--- src/rtl/fetch_0.sv ---
// fetch_0: fetch PC generation and instruction-memory request stage.
// Presents {valid, pc} to the second fetch stage and squashes wrong-path responses on redirect.
`default_nettype none

module fetch_0 #(
  parameter logic [31:0] RESET_PC = 32'h1ECEB000
) (
  input  logic        clk,
  input  logic        rst,
  input  logic        imem_stall,
  input  logic        imem_resp,
  input  logic        redirect_valid,
  input  logic [31:0] redirect_pc,
  output logic [31:0] imem_addr,
  output logic [3:0]  imem_rmask,
  output logic [32:0] fetch_1_reg
);

  localparam logic [1:0] ST_START  = 2'd0;
  localparam logic [1:0] ST_REQ    = 2'd1;
  localparam logic [1:0] ST_SQUASH = 2'd2;

  logic [1:0]  r_state;
  logic [31:0] r_pc;
  logic [31:0] r_target;

  logic [1:0]  w_state_nxt;
  logic [31:0] w_pc_nxt;
  logic [31:0] w_target_nxt;
  logic [31:0] w_redir_pc;
  logic [31:0] w_newest_target;
  logic        w_valid;

  assign w_redir_pc      = {redirect_pc[31:2], 2'b00};
  assign w_newest_target = redirect_valid ? w_redir_pc : r_target;

  always_ff @(posedge clk or negedge rst) begin
    if (!rst) begin
      r_state  <= ST_START;
      r_pc     <= RESET_PC;
      r_target <= RESET_PC;
    end else begin
      r_state  <= w_state_nxt;
      r_pc     <= w_pc_nxt;
      r_target <= w_target_nxt;
    end
  end

  always_comb begin
    w_state_nxt  = r_state;
    w_pc_nxt     = r_pc;
    w_target_nxt = r_target;
    case (r_state)
      ST_START: begin
        w_state_nxt = ST_REQ;
        if (redirect_valid) w_pc_nxt = w_redir_pc;
      end
      ST_REQ: begin
        if (redirect_valid && imem_resp) begin
          w_pc_nxt = w_redir_pc;
        end else if (redirect_valid) begin
          // The request already issued must complete before the new target is fetched.
          w_target_nxt = w_redir_pc;
          w_state_nxt  = ST_SQUASH;
        end else if (imem_resp && !imem_stall) begin
          w_pc_nxt = r_pc + 32'd4;
        end
      end
      ST_SQUASH: begin
        w_target_nxt = w_newest_target;
        if (imem_resp) begin
          w_pc_nxt    = w_newest_target;
          w_state_nxt = ST_REQ;
        end
      end
      default: w_state_nxt = ST_START;
    endcase
  end

  // Outputs depend only on state, pc and redirect_valid; imem_stall never reaches them.
  always_comb begin
    imem_rmask = 4'h0;
    w_valid    = 1'b0;
    case (r_state)
      ST_REQ: begin
        imem_rmask = 4'hF;
        w_valid    = !redirect_valid;
      end
      ST_SQUASH: imem_rmask = 4'hF;
      default: begin
        imem_rmask = 4'h0;
        w_valid    = 1'b0;
      end
    endcase
  end

  assign imem_addr   = r_pc;
  assign fetch_1_reg = {w_valid, r_pc};

endmodule

`default_nettype wire

--- config.mk ---
export PLATFORM = ihp-sg13g2
export DESIGN_NAME = fetch_0
export DESIGN_NICKNAME = d
export VERILOG_FILES = /design/src/rtl/fetch_0.sv
export SDC_FILE = /design/constraint.sdc
export NUM_CORES = 1
export LEC_CHECK = 0
export BUFFER_PORTS_ARGS = -buffer_cell sg13g2_buf_4
export CORE_ASPECT_RATIO = 2
export CORE_MARGIN = 20
export CORE_UTILIZATION = 40
export CTS_CLUSTER_SIZE = 6
export DETAILED_ROUTE_END_ITERATION = 16
export MAX_ROUTING_LAYER = Metal4
export PLACE_DENSITY_LB_ADDON = 0.25
export SLEW_MARGIN = 20
export SYNTH_ARGS = -nofsm -noshare
export SYNTH_HDL_FRONTEND = slang
export SYNTH_SLANG_ARGS = --single-unit
--- constraint.sdc ---
create_clock -name clk -period 1.6 [get_ports clk]
set_input_delay 0.08 -clock clk [delete_from_list [all_inputs] [get_ports clk]]
set_output_delay 0.08 -clock clk [all_outputs]
set_load 0.01 [all_outputs]
== After elaboration in Yosys (flattened, before gate mapping) ==
Cells that the tools add are included.

* Multiplexer cells: 15
* Equal/unequal tests: 8
* Divide/modulo/power cells: 0
* Shift-type cells: 0
* Reductions and logical operators: 11
* Multiply operators: 0
* Bitwise gates (word level): 0
* Magnitude comparators: 0
* Add/subtract/negate cells: 1

{| class="wikitable"
|+ Operators by type and width
! cell !! count
|-
| 32-bit two-way mux || 7
|-
| 32-bit one-hot mux with 3 select lines || 1
|-
| 32-bit one-hot mux with 2 select lines || 1
|-
| 32-bit by 3-bit adder with 32-bit output, second input constant || 1
|-
| 2-bit != test, second input constant || 4
|-
| 2-bit two-way mux || 3
|-
| 3-bit != test, second input constant || 2
|-
| 2-bit one-hot mux with 3 select lines || 1
|-
| 5-bit AND reduction || 1
|-
| 4-bit two-way mux || 1
|-
| 3-bit AND reduction || 1
|-
| 3-bit nonzero test || 1
|-
| 2-bit by 1-bit equality test with 1-bit output, second input constant || 1
|-
| 2-bit equality test, second input constant || 1
|-
| 1-bit logical AND || 2
|-
| 1-bit logical NOT || 2
|-
| 2-bit logical NOT || 1
|-
| 2-bit AND reduction || 1
|-
| 2-bit nonzero test || 1
|-
| 2-bit OR reduction || 1
|-
| 1-bit two-way mux || 1
|}

* Bits in writable memories: 0
* Bits in latches: 0
* Flip-flop bits (word level): 66
* Bits in read-only memories: 0
* Logic and storage cells: 38
* Memories kept: 0
* Input port bits: 37

== Depth between registers and ports, before layout ==
* Depth in word-level cells: 6
* Mapped depth: 9
* Gate-level depth less buffers: 5

== Worst setup path after synthesis ==
Ideal clock, no wire load.

* Path type: register to register
* Start point: register r_pc[9], in the netlist imem_addr[9]
* End point: register r_pc[22], in the netlist imem_addr[22]
* Clock period less this slack: 1.279 ns
* Data arrival time: 1.153 ns
* Stages on the path, launching flop included: 8
* Setup time: 0.127 ns
* Path slack: 0.321 ns
* Buffers on the path: 2
* Cell sequence: dfrbpq_1 > buf_16 > nand4_1 > nor4_1 > buf_2 > nand4_1 > a21o_1 > a22oi_1

* Word-level cells in the longest chain between the ends: 5

{| class="wikitable"
|+ RTL lines
! element !! line !! text
|-
| from (decl) || 24 || <nowiki>logic [31:0] r_pc;</nowiki>
|-
| from (signal assigned) || 44 || <nowiki>r_pc <= w_pc_nxt;</nowiki>
|-
| 32-bit by 3-bit adder with 32-bit output || 66 || <nowiki>w_pc_nxt = r_pc + 32'd4;</nowiki>
|-
| 32-bit two-way mux || 65 || <nowiki>end else if (imem_resp && !imem_stall) begin</nowiki>
|-
| 32-bit two-way mux || 61 || <nowiki>end else if (redirect_valid) begin</nowiki>
|-
| 32-bit two-way mux || 59 || <nowiki>if (redirect_valid && imem_resp) begin</nowiki>
|-
| 32-bit one-hot mux with 3 select lines || 53 || <nowiki>case (r_state)</nowiki>
|}

Every way passes these cells. The select of a mux whose other input is x is not followed.
A chain may end at the register's enable or synchronous reset.

== Worst setup path in the final report ==
* Start point: register r_pc[4], in the netlist imem_addr[4]
* End point: register r_pc[28], in the netlist imem_addr[28]

The elaborated chain is that of the path after synthesis.

==> impl_metrics.tcl <==
set metrics [dict create \
    outcome "complete, but fails checks" \
    violations "fanout limit" \
    clock_path_buffers 2 \
    syn_avg_cell_area_um2 14.38 \
    fin_crit_ns 1.426 \
    grt_pass1_vias 4596 \
    boundaryPins 106 \
    max_slew_margin_pct 86.74 \
    gp_congestion 0.6646 \
    cts-buffers-inserted 17 \
    rsz0062_at_grt "false" \
    nNetsFinal 743 \
    yosysWarnings 1 \
    start_util_pct 41.16 \
    design.die.area_um2 32970 \
    netlist_instances 543 \
    drc 0 \
    finalSetupTns_ns 0 \
    finClkSkew_ns 0.006458 \
    fin_cells 718 \
    drv_slew 0 \
    port_buffers 103 \
    critical_path.startpoint_type "flip-flop" \
    die_x_um 138.8 \
    wl_metal4_um 1540 \
    postRouteAntennaNets 0 \
    wl_metal3_um 7984 \
    dp_hpwl_um 16930 \
    grt_pass1_wl_um 32370 \
    grt_max_degree 17 \
    rows 51 \
    die_y_um 237.6 \
    wire_per_inst_um 29.03 \
    cpMaxStageDelayCell "nor3_2" \
    clkSlewWorstSetupHoldPaths_ns 0.03 \
    drive_above_1_share_pct 19.64 \
    critPathMaxStageDelay_ns 0.28 \
    wl_metal2_um 11320 \
    diodes 0 \
    total_power_mw 7.769 \
    finalHoldViolCount 0 \
    postCtsSetupRepairBufs 0 \
    root_buffer "buf_8" \
    crit_fanout 8 \
    ir_worst_vdd_v 0.01395 \
    arrival_ns 1.58 \
    n_tap_cell 0 \
    place_inst 655 \
    cts_sinks 66 \
    first_iter_violations 334 \
    synth_nets 580 \
    num_vias 4675 \
    area_growth_pct 37.18 \
    yosysSeqAreaShare_pct 41.42 \
    coreArea_um2 18970 \
    tightestPinTransition_ns 0.3325 \
    fmax_mhz 701.2 \
    p_leak_nw 599.3 \
    grt_overflow 0 \
    cap_viol_max_count 0 \
    viasPerCell 6.511 \
    end_kind "flip-flop" \
    clk_latency_ns 0.30 \
    finalSetupViolCount 0 \
    synth_area_um2 7807 \
    cts_tree "built" \
    drv_fanout 1 \
    critical_path_required_ns 1.75 \
    post-route-period-util_pct 89.14 \
    crit_type "flip-flop to flip-flop" \
    post-route-util_pct 56.46 \
    power-per-cell-area_nw_per_um2 725.4 \
    synth.distinct_cells 31 \
    worstHoldPathType "input pin to flip-flop" \
    synth-seq-cells 66 \
    cts.htree.levels 4 \
    path_cells "nand4_1 -> buf_1 -> nor3_2 -> nand4_1 -> a21o_1 -> a22oi_1" \
    wirelength_um 20840 \
    grt_use_total_pct 12.53 \
    synthFlopType "dfrbpq_1" \
    antenna_found_initial 0 \
    firstDrtPassIters 4 \
    crit_path_frequent_cell "nand4_1" \
]
sequential cells by signal (all words and copies together) (netlist names):
| signal | flops |
|---|---|
| r_state | 2 |
| r_target | 32 |
| imem_addr | 32 |
metrics by stage:
| step | setup slack [ns] | area (µm²) | hold WS, ns |
|---|---|---|---|
| final | 0.1738 | 10710 | 0.08420 |
| after global routing | 0.01034 | 10710 | 0.07401 |
| after CTS | 0.06505 | 10700 | 0.05356 |
| after detailed placement | 0.09121 | 9351 | 0.2409 |
| after global placement | 0.08460 | 9351 | 0.2409 |
| after floorplan | 0.3205 | 7807 | 0.1613 |
power by group:
part / switching [mW] / internal (mW)
Combinational: 1.12 / 1.16
Clock: 0.649 / 1.52
Sequential: 0.336 / 2.98
worst paths after layout:
| path | startpoint | end | slack [ns] | cells after the start |
|---|---|---|---|---|
| max in group asynchronous | rst | r_target[17]$_DFFE_PN1P_ | 0.70 | 4 |
| worst max-delay path | imem_addr[4]$_DFFE_PN0P_ | imem_addr[28]$_DFFE_PN1P_ | 0.17 | 6 |
| worst min register to register | r_target[1]$_DFFE_PN0P_ | r_target[1]$_DFFE_PN0P_ | 0.27 | 1 |
| worst max register to register | imem_addr[4]$_DFFE_PN0P_ | imem_addr[28]$_DFFE_PN1P_ | 0.17 | 6 |
| min in group asynchronous | rst | imem_addr[31]$_DFFE_PN0P_ | 0.37 | 2 |
| worst min-delay path | imem_stall | imem_addr[30]$_DFFE_PN0P_ | 0.08 | 4 |
worst max-delay path: cells and delay by family (launching register included):
| family | cells | cell delay (ns) |
|---|---|---|
| flip-flops | 1 | 0.24 |
| AO/OA/AOI/OAI | 2 | 0.23 |
| buffers and inverters | 1 | 0.18 |
| AND/OR/NAND/NOR | 3 | 0.62 |
what timing repair did:
action / 4_1_cts / 5_1_grt
hold endpoints to repair: 40 / 0
gates resized for setup: 0 / 1
hold buffers: 32 / 0
setup endpoints to repair: 0 / 2
per-layer routing:
layer   track usage (%)  vias up  share of wire, %
Metal5                -        -                 0
Metal1                -     2285                 -
Metal4           0.9517        0               7.4
Metal2            25.18     2167                54
Metal3            11.75      223                38
cell usage after synthesis, drive strengths merged (5+ instances only):
cell type	n	area share, %
a21o	18	2.9
a21oi	17	2.0
a221oi	16	3.0
a22oi	35	4.9
and2	11	1.3
and4	5	0.93
buf	80	8.6
dfrbpq	66	41
inv	39	2.7
mux2	21	4.9
nand2	51	4.7
nand2b	11	1.3
nand3	26	3.0
nand4	19	2.6
nor2	26	2.5
nor3	8	1.1
nor4	9	1.5
o21ai	61	7.1
or2	6	0.70
cell type report:
type / count / area (µm²)
clock buffer: 17 / 749.3
clock inverter: 14 / 76.20
fill: 1056 / 8259
inverter: 39 / 214.1
multi-input combinational: 358 / 3700
sequential: 66 / 3233
timing repair buffer: 224 / 2738
cell families (layout without fill, tap and decap cells):
group                  after synthesis  in the layout  synth area share, %
AND/OR/NAND/NOR                    190            190                22.52
AO/OA/AOI/OAI                      147            147                19.83
flip-flops                          66             66                41.42
multiplexers                        21             21                4.881
buffers and inverters              119            294                11.34
cell usage in the layout, fill, tap and decap left out, drive strengths merged, types with 19 or more instances in the layout:
master | Yosys | layout
dlygate4sd3 | 0 | 32
o21ai | 61 | 61
dfrbpq | 66 | 66
a22oi | 35 | 35
buf | 80 | 209
nand3 | 26 | 26
nand4 | 19 | 19
nor2 | 26 | 26
inv | 39 | 53
nand2 | 51 | 51
mux2 | 21 | 21
Power figures use the tool's default switching activity.
